`src/rtl/rs_pkg.sv`:
```
// Shared definitions for the rs_square shift-add squarer: default operand
// width, controller state encoding and iteration-counter sizing.
package rs_pkg;

  // Default root operand width in bits (legal range 2..16).
  localparam int RS_N_DEFAULT = 10;

  // Controller states; the encoding is fixed so busy/done decode stays trivial.
  typedef enum logic [1:0] {
    IDLE = 2'd0,
    CALC = 2'd1,
    DONE = 2'd2
  } rs_state_t;

  // Iteration counter width: clog2(N) bits, enough to index every multiplier bit.
  function automatic int rs_cnt_w(input int n);
    return (n < 2) ? 1 : $clog2(n);
  endfunction

  localparam int RS_CNT_W_DEFAULT = rs_cnt_w(RS_N_DEFAULT);

endpackage

```
`src/rtl/rs_square_if.sv`:
```
// Request/result bundle of the squarer. The requester drives start/data_in,
// the squarer returns busy, done and the 2N-bit result.
interface rs_square_if #(
  parameter int N = 10
);

  logic           start;
  logic [N-1:0]   data_in;
  logic           busy;
  logic           done;
  logic [2*N-1:0] data_out;

  modport master (
    output start,
    output data_in,
    input  busy,
    input  done,
    input  data_out
  );

  modport slave (
    input  start,
    input  data_in,
    output busy,
    output done,
    output data_out
  );

endinterface

```
`src/rtl/rs_square_du.sv`:
```
// Datapath of the squarer: operand registers X and Y, the 2N-bit
// accumulator and the result register. Sequenced entirely by the
// load / step / ldo strobes from the controller.
module rs_square_du
  import rs_pkg::*;
#(
  parameter  int N  = RS_N_DEFAULT,
  localparam int CW = rs_cnt_w(N)
) (
  input  logic           clock,
  input  logic           reset,
  input  logic           load,
  input  logic           step,
  input  logic           ldo,
  input  logic [CW-1:0]  idx,
  input  logic [N-1:0]   data_in,
  output logic [2*N-1:0] data_out
);

  logic [N-1:0]   x_r;
  logic [N-1:0]   y_r;
  logic [2*N-1:0] acc_r;
  logic [2*N-1:0] addend_s;
  logic [2*N-1:0] acc_next_s;

  // Partial product for the current multiplier bit; the sum of all partial
  // products is X*Y < 2^(2N), so the 2N-bit add never carries out.
  always_comb begin
    addend_s   = {(2*N){1'b0}};
    acc_next_s = acc_r;
    if (y_r[idx]) begin
      addend_s = {{N{1'b0}}, x_r} << idx;
    end else begin
      addend_s = {(2*N){1'b0}};
    end
    acc_next_s = acc_r + addend_s;
  end

  // Operand capture, shift-add accumulation and final result load.
  always_ff @(posedge clock) begin
    if (reset) begin
      x_r      <= {N{1'b0}};
      y_r      <= {N{1'b0}};
      acc_r    <= {(2*N){1'b0}};
      data_out <= {(2*N){1'b0}};
    end else begin
      if (load) begin
        x_r   <= data_in;
        y_r   <= data_in;
        acc_r <= {(2*N){1'b0}};
      end else if (step) begin
        acc_r <= acc_next_s;
      end else begin
        acc_r <= acc_r;
      end
      // The last step's contribution is folded in here, so data_out gets
      // the complete square on the same edge as the final accumulation.
      if (ldo) begin
        data_out <= acc_next_s;
      end else begin
        data_out <= data_out;
      end
    end
  end

endmodule

```
`src/rtl/rs_square.sv`:
```
// Sequential squarer: data_out = data_in * data_in via N shift-add steps.
// Holds the IDLE/CALC/DONE controller and iteration counter, and drives the
// rs_square_du datapath with load/step/ldo strobes.
module rs_square
  import rs_pkg::*;
#(
  parameter int N = RS_N_DEFAULT
) (
  input  logic       clock,
  input  logic       reset,
  rs_square_if.slave bus
);

  localparam int            CW   = rs_cnt_w(N);
  localparam logic [CW-1:0] LAST = CW'(N - 1);

  rs_state_t     state_r;
  rs_state_t     state_s;
  logic [CW-1:0] cnt_r;
  logic          load_s;
  logic          step_s;
  logic          ldo_s;

  // Controller state register.
  always_ff @(posedge clock) begin
    if (reset) begin
      state_r <= IDLE;
    end else begin
      state_r <= state_s;
    end
  end

  // Iteration counter: cleared on accept, advanced once per shift-add step.
  always_ff @(posedge clock) begin
    if (reset) begin
      cnt_r <= {CW{1'b0}};
    end else if (load_s) begin
      cnt_r <= {CW{1'b0}};
    end else if (step_s) begin
      cnt_r <= cnt_r + {{(CW-1){1'b0}}, 1'b1};
    end else begin
      cnt_r <= cnt_r;
    end
  end

  // Next-state and strobe decode; start is only looked at in IDLE.
  always_comb begin
    state_s = state_r;
    load_s  = 1'b0;
    step_s  = 1'b0;
    ldo_s   = 1'b0;
    case (state_r)
      IDLE: begin
        if (bus.start) begin
          load_s  = 1'b1;
          state_s = CALC;
        end else begin
          state_s = IDLE;
        end
      end
      CALC: begin
        step_s = 1'b1;
        if (cnt_r == LAST) begin
          ldo_s   = 1'b1;
          state_s = DONE;
        end else begin
          state_s = CALC;
        end
      end
      DONE: begin
        state_s = IDLE;
      end
      default: begin
        state_s = IDLE;
      end
    endcase
  end

  // Status flags come straight from the registered state.
  assign bus.busy = (state_r == CALC);
  assign bus.done = (state_r == DONE);

  rs_square_du #(
    .N (N)
  ) u_du (
    .clock    (clock),
    .reset    (reset),
    .load     (load_s),
    .step     (step_s),
    .ldo      (ldo_s),
    .idx      (cnt_r),
    .data_in  (bus.data_in),
    .data_out (bus.data_out)
  );

endmodule

```
`src/flat_wrapper.sv`:
```
// flat-port wrapper written by rule: the top's interface ports become plain ports
module rs_square_flat import rs_pkg::*;
#(
  parameter int N = RS_N_DEFAULT
)
  (clock, reset, bus_start, bus_data_in, bus_busy, bus_done, bus_data_out);
  rs_square_if #(.N(N)) bus_i ();
  input  logic clock;
  input  logic reset;
  input wire logic [$bits(bus_i.start)-1:0] bus_start;
  input wire logic [$bits(bus_i.data_in)-1:0] bus_data_in;
  output wire logic [$bits(bus_i.busy)-1:0] bus_busy;
  output wire logic [$bits(bus_i.done)-1:0] bus_done;
  output wire logic [$bits(bus_i.data_out)-1:0] bus_data_out;
  assign bus_i.start = bus_start;
  assign bus_i.data_in = bus_data_in;
  assign bus_busy = bus_i.busy;
  assign bus_done = bus_i.done;
  assign bus_data_out = bus_i.data_out;
  rs_square #(.N(N)) u_core (.clock(clock), .reset(reset), .bus(bus_i));
endmodule
```
`config.mk`:
```
export PLATFORM = ihp-sg13g2
export DESIGN_NAME = rs_square_flat
export DESIGN_NICKNAME = d
export VERILOG_FILES = /design/src/rtl/rs_pkg.sv /design/src/rtl/rs_square_if.sv /design/src/rtl/rs_square_du.sv /design/src/rtl/rs_square.sv /design/src/flat_wrapper.sv
export SDC_FILE = /design/constraint.sdc
export NUM_CORES = 1
export LEC_CHECK = 0
export ABC_AREA = 1
export BUFFER_PORTS_ARGS = -buffer_cell sg13g2_buf_2
export CAP_MARGIN = 20
export CELL_PAD_IN_SITES_DETAIL_PLACEMENT = 0
export CELL_PAD_IN_SITES_GLOBAL_PLACEMENT = 1
export CORE_AREA = 17 17 140 143
export DETAILED_ROUTE_END_ITERATION = 12
export DIE_AREA = 0 0 157 160
export HOLD_SLACK_MARGIN = 0.05
export PLACE_DENSITY = 0.9
export SLEW_MARGIN = 20
export SYNTH_ARGS = -nofsm -noshare
export SYNTH_HDL_FRONTEND = slang
export SYNTH_SLANG_ARGS = --single-unit
```
`constraint.sdc`:
```
create_clock -name clock -period 7.15 [get_ports clock]
set_input_delay 1.0725 -clock clock [delete_from_list [all_inputs] [get_ports clock]]
set_output_delay 1.0725 -clock clock [all_outputs]
set_load 0.03 [all_outputs]
```
==> results.py, run 1 <==
metrics = {
    "finish": {
        "regArea_um2": 2740,
        "drive_gt1_frac": 0.122,
        "fin_area_um2": 7450,
        "stdcell_count": 609,
        "num-fill-cells": 933,
        "final_common_cell": "o21ai_1",
        "multi_input_area_um2": 3280,
        "layout_common_cells": "o21ai_1 (76), nand2_1 (73), a21oi_1 (60), dfrbpq_1 (56), tiehi (56)",
        "diodes": 0,
        "syn_to_final_growth_pct": 11.7,
        "nNetsFinal": 624,
    },
    "sta": {
        "fmax_mhz": 322,
        "skew_ns": 0.00743,
        "setup-tns-final_ns": 0,
        "whs_ns": 0.315,
        "finalCriticalPeriod_ns": 3.11,
        "finalHoldViolations": 0,
        "drv_fanout": 0,
        "fin_crit_sh": 0.435,
        "drv_slew": 0,
        "setup-violations-final": 0,
        "slew_headroom": 0.860,
        "worst_pin_slew_ns": 0.352,
        "rsz0062_at_grt": "no",
    },
    "synthesis": {
        "synth_cells": 504,
        "synth-seq-area-share": 0.411,
        "yosys.area_share.simple": 0.246,
        "avgSynthCellArea_um2": 13.2,
        "synth_warnings": 1,
        "synthesis.area_um2": 6670,
        "synth_comb_area_leader": "simple AND/OR/NAND/NOR gates",
        "synth_cell_types": 27,
        "synth-compound-area-share": 0.206,
        "synth_xor_area_frac": 0.0392,
        "synth_top_cell_by_area": "dfrbpq_1",
        "synthMuxAreaShare": 0,
        "synth-seq-cells": 56,
        "synth_area_leaders": "dfrbpq_1 (41%), o21ai_1 (10%), a21oi_1 (8.2%)",
        "synth_top_area_frac": 0.411,
    },
    "pwr": {
        "p_per_area_nw_per_um2": 83.0,
        "power_mw": 0.619,
        "leakage_nw": 478,
        "peakVddDrop_v": 0.00105,
    },
    "placement": {
        "dpl.cell_count": 600,
        "gp_congestion": 0.466,
        "portBuffers": 34,
        "dpl_cell_area_um2": 7320,
        "dpl.hpwl_um": 9830,
    },
    "critical_path": {
        "r2r_end": "u_core.u_du.data_out[18]$_SDFFE_PP0P_",
        "cp-start-kind": "flip-flop",
        "worstPathRequired_ns": 7.26,
        "cpMaxStageDelayCell": "dfrbpq_1",
        "r2r_slack_ns": 4.04,
        "arrival_ns": 3.22,
        "timing.rr.start": "u_core.cnt_r[0]$_SDFFE_PP0P_",
        "cp_max_fo": 8,
        "critical-path-max-stage-delay_ns": 0.20,
        "crit_top_cell": "nand2_2",
        "path_class": "flip-flop to flip-flop",
        "cp-end-kind": "flip-flop",
        "reg2reg_depth": 29,
    },
    "floorplanning": {
        "row_count": 32,
        "die-area_um2": 25100,
        "fp.coreArea_um2": 14800,
        "start_util": 0.451,
        "ios": 35,
        "die_w_um": 157,
        "die_h_um": 160,
        "nWellTaps": 0,
    },
    "clock_tree": {
        "clkSinkCount": 56,
        "clock_path_buffers": 2,
        "cts_setup_buffers": 0,
        "root_buffer": "buf_4",
        "clk_latency_ns": 0.24,
        "clk_pin_slew_ns": 0.05,
        "cts_made_buffers": 9,
        "cts_tree": "done",
        "htree_levels": 3,
        "cts-hold-fix-buffers": 0,
        "cts-resized-gates": 0,
    },
    "global_route": {
        "grt_max_degree": 9,
        "grt_pass1_vias": 3440,
        "grtUsageTotal": 0.0673,
        "overflow": 0,
        "antenna_found_initial": 0,
        "grt_first_pass_wirelength_um": 20000,
    },
    "route": {
        "drc_errors": 0,
        "drtIter0Drc": 159,
        "post_drt_wl_per_cell_um": 19.6,
        "antenna_left": 0,
        "wirelength_um": 11900,
        "metal2Wirelength_um": 6680,
        "dr_wl_metal3_um": 4970,
        "viasPerCell": 5.46,
        "route.metal4.wl_um": 256,
        "vias": 3323,
        "firstDrtPassIters": 4,
    },
    "min_path": {
        "hold_start": "u_core.u_du.y_r[3]$_SDFFE_PP0P_",
        "whs_endpoint": "u_core.u_du.y_r[3]$_SDFFE_PP0P_",
        "holdPathStages": 2,
        "hold_class": "flip-flop to flip-flop",
    },
    "status": {
        "status": "complete, no violations",
    },
    "run": {
        "cap_viol_max_count": 0,
    },
}
==> Yosys cell counts <==
cell type and number:
o21ai_1 76, nand2_1 73, a21oi_1 60, dfrbpq_1 56, inv_1 51, nor2_1 51, nand3_1 27, buf_1 18
nand2_2 16, nand2b_1 11, xnor2_1 11, nor2b_1 10, xor2_1 7, nor2_2 5, a21oi_2 4, buf_8 4
nor3_1 4, a21o_1 3, a22oi_1 3, and2_1 3, inv_8 3, buf_2 2, inv_4 2, a221oi_1 1
buf_16 1, nor2b_2 1, tiehi 1
==> worst max path at each step <==
stage | startpoint | endpoint | slack (ns)
2_1_floorplan | u_core.cnt_r[0]$_SDFFE_PP0P_ | u_core.u_du.data_out[19]$_SDFFE_PP0P_ | 4.86
3_3_place_gp | u_core.cnt_r[0]$_SDFFE_PP0P_ | u_core.u_du.data_out[18]$_SDFFE_PP0P_ | 4.21
3_5_place_dp | u_core.cnt_r[0]$_SDFFE_PP0P_ | u_core.u_du.data_out[18]$_SDFFE_PP0P_ | 4.06
4_1_cts | u_core.cnt_r[0]$_SDFFE_PP0P_ | u_core.u_du.data_out[18]$_SDFFE_PP0P_ | 4.03
5_1_grt | u_core.cnt_r[0]$_SDFFE_PP0P_ | u_core.u_du.data_out[18]$_SDFFE_PP0P_ | 3.71
6_report | u_core.cnt_r[0]$_SDFFE_PP0P_ | u_core.u_du.data_out[18]$_SDFFE_PP0P_ | 4.04
==> registers in the layout, indices dropped and copies added (netlist names) <==
register,count
u_core.u_du.data_out,20
u_core.state_r,2
u_core.u_du.y_r,10
u_core.cnt_r,4
u_core.u_du.acc_r,20
==> report_power, final <==
group | switching (mW) | internal, mW | total, mW
logic | 0.0443 | 0.0210 | 0.0654
clock network | 0.0654 | 0.0465 | 0.112
registers | 0.00498 | 0.436 | 0.441
==> per-stage QoR <==
stage                util  worst slack, ns
floorplan               -             4.86
global placement    0.495             4.21
detailed placement  0.495             4.06
CTS                 0.503             4.03
global route        0.503             3.71
finish              0.503             4.04
==> worst max-delay path: cells and delay by family (launching register included) <==
kind,cells,cell delay (ns)
buffers and inverters,4,0.73
flip-flops,1,0.20
AND/OR/NAND/NOR,22,1.69
AO/OA/AOI/OAI,1,0.09
XOR/XNOR,2,0.26
==> cells by family (layout without fill, tap and decap cells) <==
kind of cell,after synthesis,count (layout)
xor+xnor,18,18
other cells,1,56
compound gates,147,147
simple gates,201,201
flops,56,56
buf+inv,81,131
==> routing by layer <==
metal | GRT usage | share of wire | vias up
Metal5 | 0 | 0 | -
Metal4 | 0 | 0.021 | 0
Metal3 | 0.106 | 0.42 | 41
Metal2 | 0.169 | 0.56 | 1448
Metal1 | - | - | 1834
==> cell type report <==
type,instances,area share
timing repair buffer,66,0.0725
sequential,56,0.368
clock buffer,9,0.0175
multi-input combinational,366,0.440
tie,56,0.0545
inverter,56,0.0475
Note: power is estimated with default switching activity, not from simulation.
==> inputs of run 2 (changes only) <==
--- a/config.mk
+++ b/config.mk
@@ -10,11 +10,11 @@
 export CAP_MARGIN = 20
 export CELL_PAD_IN_SITES_DETAIL_PLACEMENT = 0
 export CELL_PAD_IN_SITES_GLOBAL_PLACEMENT = 1
-export CORE_AREA = 17 17 140 143
+export CORE_AREA = 17 17 145 148
 export DETAILED_ROUTE_END_ITERATION = 12
-export DIE_AREA = 0 0 157 160
+export DIE_AREA = 0 0 162 165
 export HOLD_SLACK_MARGIN = 0.05
-export PLACE_DENSITY = 0.9
+export PLACE_DENSITY = 0.87
 export SLEW_MARGIN = 20
 export SYNTH_ARGS = -nofsm -noshare
 export SYNTH_HDL_FRONTEND = slang
==> constraint.sdc (replaced) <==
create_clock -name clock -period 2.8 [get_ports clock]
set_input_delay 0.42 -clock clock [delete_from_list [all_inputs] [get_ports clock]]
set_output_delay 0.42 -clock clock [all_outputs]
set_load 0.03 [all_outputs]
==> run 2 against run 1 <==
Against the previous run:
- count of clock-buffer cells in the layout stayed put
- first-iteration DRC count up 22%
- die area rose by 6.4%
- combinational power grew to 2.6 times the previous value
- clock skew rose by 0.0041 ns
- wire length up 3.5%
- hold slack got worse by 0.0025 ns
- sequential power increased to 2.6 times the previous value
- critical path type unchanged
- register-to-register slack lost 3.8 ns
- clock power rose to 2.6 times the previous value
- flip-flop and latch count unchanged
- largest power group unchanged
==> results.py, run 2 (synthesis results as in run 1) <==
metrics = {
    "finish": {
        "layout_common_cells": "o21ai_1 (76), nand2_1 (72), a21oi_1 (60), tiehi (56), dfrbpq_1 (54)",
        "drive_gt1_frac": 0.136,
        "diodes": 0,
        "syn_to_final_growth_pct": 13.9,
        "stdcell_count": 623,
        "nNetsFinal": 638,
        "num-fill-cells": 1068,
        "final_common_cell": "o21ai_1",
        "post-route-util": 0.463,
        "reg_top3": "u_core.u_du.acc_r (20), u_core.u_du.data_out (20), u_core.u_du.y_r (10)",
    },
    "clock_tree": {
        "clk_latency_ns": 0.24,
        "cts_made_buffers": 9,
        "clk_pin_slew_ns": 0.06,
        "cts_tree": "done",
        "cts-hold-fix-buffers": 0,
        "htree_levels": 3,
        "clkSinkCount": 56,
        "clock_path_buffers": 2,
        "root_buffer": "buf_4",
    },
    "sta": {
        "drv_slew": 0,
        "fin_crit_sh": 0.917,
        "worst_pin_slew_ns": 0.350,
        "skew_ns": 0.0115,
        "finalCriticalPeriod_ns": 2.57,
        "worst_slack_ns": 0.232,
        "slew_headroom": 0.860,
        "finalHoldViolations": 0,
        "fmax_mhz": 389,
        "drv_fanout": 0,
        "setup-violations-final": 0,
    },
    "placement": {
        "gp_congestion": 0.460,
        "dpl.cell_count": 598,
        "dpl.hpwl_um": 9860,
        "pre_cts_ws_ns": 0.138,
        "portBuffers": 34,
    },
    "floorplanning": {
        "die_h_um": 165,
        "die-area_um2": 26700,
        "ios": 35,
        "fp.coreArea_um2": 16400,
        "die_w_um": 162,
        "row_count": 34,
        "nWellTaps": 0,
        "start_util": 0.407,
    },
    "global_route": {
        "grtUsageTotal": 0.0650,
        "antenna_found_initial": 0,
        "grt_pass1_vias": 3391,
        "grt_first_pass_wirelength_um": 20000,
        "grt_max_degree": 9,
        "overflow": 0,
    },
    "critical_path": {
        "timing.rr.start": "u_core.cnt_r[0]$_SDFFE_PP0P_",
        "reg2reg_depth": 27,
        "critical-path-max-stage-delay_ns": 0.27,
        "startpoint": "u_core.cnt_r[0]$_SDFFE_PP0P_",
        "cpMaxStageDelayCell": "dfrbpq_2",
        "worstPathRequired_ns": 2.91,
        "cp_max_fo": 7,
        "path_class": "flip-flop to flip-flop",
        "crit_top_cell": "nand2_2",
        "cp-start-kind": "flip-flop",
        "cp-end-kind": "flip-flop",
        "arrival_ns": 2.68,
    },
    "pwr": {
        "leakage_nw": 565,
        "peakVddDrop_v": 0.00189,
        "p_per_area_nw_per_um2": 209,
    },
    "route": {
        "antenna_left": 0,
        "drtIter0Drc": 194,
        "wirelength_um": 12300,
        "viasPerCell": 5.50,
        "post_drt_wl_per_cell_um": 19.8,
        "vias": 3424,
        "firstDrtPassIters": 4,
        "drc_errors": 0,
    },
    "min_path": {
        "hold_class": "flip-flop to flip-flop",
        "hold_start": "u_core.u_du.y_r[4]$_SDFFE_PP0P_",
        "holdPathStages": 2,
    },
    "run": {
        "cap_viol_max_count": 0,
    },
    "status": {
        "status": "complete, no violations",
    },
}
-- run 2: cell types whose count changed in the layout (fill, tap and decap cells not counted), sizes merged --
cell / previous run / this run
buf: 75 / 89
-- run 2: timing repair --
item / 4_1_cts / 5_1_grt
setup endpoints to repair: 0 / 11
hold endpoints to repair: 0 / 0
setup buffers: 0 / 16
resized for setup: 0 / 10
-- run 2: cell type report --
cell class                      instances  area [um^2]  share of cell area
Inverter                               56          354              0.0466
Clock buffer                            9          131              0.0172
Tie cell                               56          406              0.0535
Timing Repair Buffer                   80          673              0.0886
Sequential cell                        56         2750               0.361
Multi-Input combinational cell        366         3290               0.433
-- run 2: final timing paths --
kind	to	slack (ns)
setup reg to reg	u_core.u_du.data_out[13]$_SDFFE_PP0P_	0.23
hold / removal	u_core.u_du.y_r[4]$_SDFFE_PP0P_	0.31
setup / recovery	u_core.u_du.data_out[13]$_SDFFE_PP0P_	0.23
hold reg to reg	u_core.u_du.y_r[4]$_SDFFE_PP0P_	0.31
-- run 2: where the power goes --
group	internal, mW	switching (mW)
logic	0.0578	0.114
clock network	0.119	0.172
registers	1.11	0.0132
total	1.29	0.299
-- run 2: routing by layer --
metal   part of all wire  global-route usage  up-vias  wire length [um]
Metal1                 -                   -     1863                 -
Metal2              0.54               0.168     1478              6670
Metal3              0.42               0.100       83              5120
Metal4             0.043                   0        0               535
Metal5                 0                   0        -                 0
-- run 2: through the flow --
stage               instance area, um^2  hold slack [ns]  TNS [ns]  power [mW]
floorplan                          7070            0.276         0        1.27
global placement                   7320            0.299         0        1.30
detailed placement                 7320            0.302         0        1.31
CTS                                7450            0.310         0        1.59
global route                       7600            0.295   -0.0181        1.65
finish                             7600            0.313         0        1.59
-- run 2: critical path, delay by kind of cell, from the launching register on --
| family | cells | cell delay [ns] |
|---|---|---|
| AO/OA/AOI/OAI | 3 | 0.29 |
| XOR/XNOR | 1 | 0.07 |
| buffers and inverters | 6 | 0.57 |
| flip-flops | 1 | 0.27 |
| AND/OR/NAND/NOR | 17 | 1.23 |
==> inputs of run 3 (changes only) <==
--- a/config.mk
+++ b/config.mk
@@ -14,7 +14,7 @@
 export DETAILED_ROUTE_END_ITERATION = 12
 export DIE_AREA = 0 0 162 165
 export HOLD_SLACK_MARGIN = 0.05
-export PLACE_DENSITY = 0.87
+export PLACE_DENSITY = 0.85
 export SLEW_MARGIN = 20
 export SYNTH_ARGS = -nofsm -noshare
 export SYNTH_HDL_FRONTEND = slang
==> run 3 against run 2 <==
Against the previous run:
- cell area shrank 1.2%
- combinational power about the same
- clock power hardly changed
- hold slack lost 0.0022 ns
- maximum frequency decreased by 0.35%
- critical path type unchanged
- critical endpoint is now u_core.u_du.data_out[19]$_SDFFE_PP0P_
- highest routed layer unchanged
==> results.py, run 3 (synthesis results as in run 1) <==
metrics = {
    "placement": {
        "portBuffers": 34,
        "dpl.cell_count": 599,
        "pre_cts_ws_ns": 0.101,
        "dpl.hpwl_um": 9880,
        "gp_congestion": 0.468,
    },
    "critical_path": {
        "cp.depth": 31,
        "cp_max_fo": 8,
        "cpMaxStageDelayCell": "dfrbpq_1",
        "arrival_ns": 2.69,
        "worstPathRequired_ns": 2.92,
        "cp-end-kind": "flip-flop",
        "path_class": "flip-flop to flip-flop",
        "reg2reg_depth": 31,
        "cp-start-kind": "flip-flop",
        "critical-path-max-stage-delay_ns": 0.26,
        "path_buf_inv": 3,
        "crit_top_cell": "nand2_2",
        "cp_top_family": "simple AND/OR/NAND/NOR gates",
    },
    "clock_tree": {
        "cts-hold-fix-buffers": 0,
        "clkSinkCount": 56,
        "clk_pin_slew_ns": 0.05,
        "htree_levels": 3,
        "cts_made_buffers": 9,
        "root_buffer": "buf_4",
        "clk_latency_ns": 0.24,
        "clock_path_buffers": 2,
        "cts_tree": "done",
    },
    "sta": {
        "skew_ns": 0.00619,
        "drv_slew": 0,
        "setup-tns-final_ns": 0,
        "whs_ns": 0.311,
        "drv_fanout": 0,
        "setup-violations-final": 0,
        "fmax_mhz": 388,
        "worst_slack_ns": 0.223,
        "slew_headroom": 0.870,
        "fin_crit_sh": 0.920,
        "worst_pin_slew_ns": 0.326,
        "finalHoldViolations": 0,
        "finalCriticalPeriod_ns": 2.58,
    },
    "route": {
        "post_drt_wl_per_cell_um": 19.8,
        "viasPerCell": 5.47,
        "wirelength_um": 12200,
        "drc_errors": 0,
        "route.metal4.wl_um": 396,
        "dr_wl_metal3_um": 5040,
        "firstDrtPassIters": 4,
        "antenna_left": 0,
        "drtIter0Drc": 213,
        "vias": 3360,
        "metal2Wirelength_um": 6720,
    },
    "global_route": {
        "grtUsageTotal": 0.0657,
        "grt_max_degree": 9,
        "antenna_found_initial": 0,
        "grt_pass1_vias": 3442,
        "grt_first_pass_wirelength_um": 20100,
        "overflow": 0,
    },
    "finish": {
        "multi_input_area_um2": 3280,
        "regArea_um2": 2750,
        "nNetsFinal": 629,
        "num-fill-cells": 1047,
        "reg_top3": "u_core.u_du.acc_r (20), u_core.u_du.data_out (20), u_core.u_du.y_r (10)",
        "final_common_cell": "o21ai_1",
        "stdcell_count": 614,
        "syn_to_final_growth_pct": 12.5,
        "diodes": 0,
        "drive_gt1_frac": 0.132,
        "layout_common_cells": "o21ai_1 (76), nand2_1 (73), a21oi_1 (60), tiehi (56), dfrbpq_1 (53)",
    },
    "min_path": {
        "holdPathStages": 2,
        "hold_class": "flip-flop to flip-flop",
    },
    "floorplanning": {
        "die-area_um2": 26700,
        "die_h_um": 165,
        "die_w_um": 162,
        "start_util": 0.407,
        "ios": 35,
        "row_count": 34,
        "fp.coreArea_um2": 16400,
        "nWellTaps": 0,
    },
    "run": {
        "cap_viol_max_count": 0,
    },
    "pwr": {
        "peakVddDrop_v": 0.00221,
        "p_per_area_nw_per_um2": 212,
        "leakage_nw": 577,
    },
    "status": {
        "status": "complete, no violations",
    },
}
run 3: cell count changes in the layout (fill, tap and decap cells not counted), sizes merged:
cell	before	now
buf	89	80
run 3: layer usage:
metal / vias to the layer above / track usage / share of wire
Metal5: - / 0 / 0
Metal4: 0 / 0.00122 / 0.033
Metal3: 56 / 0.0999 / 0.41
Metal2: 1457 / 0.171 / 0.55
Metal1: 1847 / - / -
run 3: final timing paths:
check | from | end | slack (ns)
max | u_core.cnt_r[3]$_SDFFE_PP0P_ | u_core.u_du.data_out[19]$_SDFFE_PP0P_ | 0.22
max reg2reg | u_core.cnt_r[3]$_SDFFE_PP0P_ | u_core.u_du.data_out[19]$_SDFFE_PP0P_ | 0.22
min reg2reg | u_core.u_du.y_r[6]$_SDFFE_PP0P_ | u_core.u_du.y_r[6]$_SDFFE_PP0P_ | 0.31
min | u_core.u_du.y_r[6]$_SDFFE_PP0P_ | u_core.u_du.y_r[6]$_SDFFE_PP0P_ | 0.31
run 3: report_power, final:
part | internal, mW | total, mW | switching, mW
Combinational | 0.0562 | 0.169 | 0.113
Clock | 0.119 | 0.292 | 0.173
Sequential | 1.11 | 1.13 | 0.0133
run 3: what timing repair did:
| action | 4_1_cts | 5_1_grt |
|---|---|---|
| endpoints found under the setup margin | 0 | 12 |
| resized for setup | 0 | 6 |
| setup buffers | 0 | 6 |
| endpoints found under the hold margin | 0 | 0 |
run 3: layout make-up:
cell class | instances | share of cell area
multi-input cells | 366 | 0.437
flip-flops and latches | 56 | 0.366
repair buffers | 71 | 0.0785
tie cells | 56 | 0.0541
inverters | 56 | 0.0471
clock buffers | 9 | 0.0174
run 3: metrics by stage:
stage          total power, mW  area [um^2]  utilization
2_1_floorplan             1.27         7070            -
3_3_place_gp              1.31         7320        0.446
3_5_place_dp              1.31         7320        0.446
4_1_cts                   1.60         7450        0.454
5_1_grt                   1.66         7510        0.458
6_report                  1.59         7510        0.458
run 3: tightest hold or removal path, stage by stage, from the launching register on:
cell and delay (ns):
dfrbpq_1 0.19, inv_1 0.04, a21oi_1 0.05
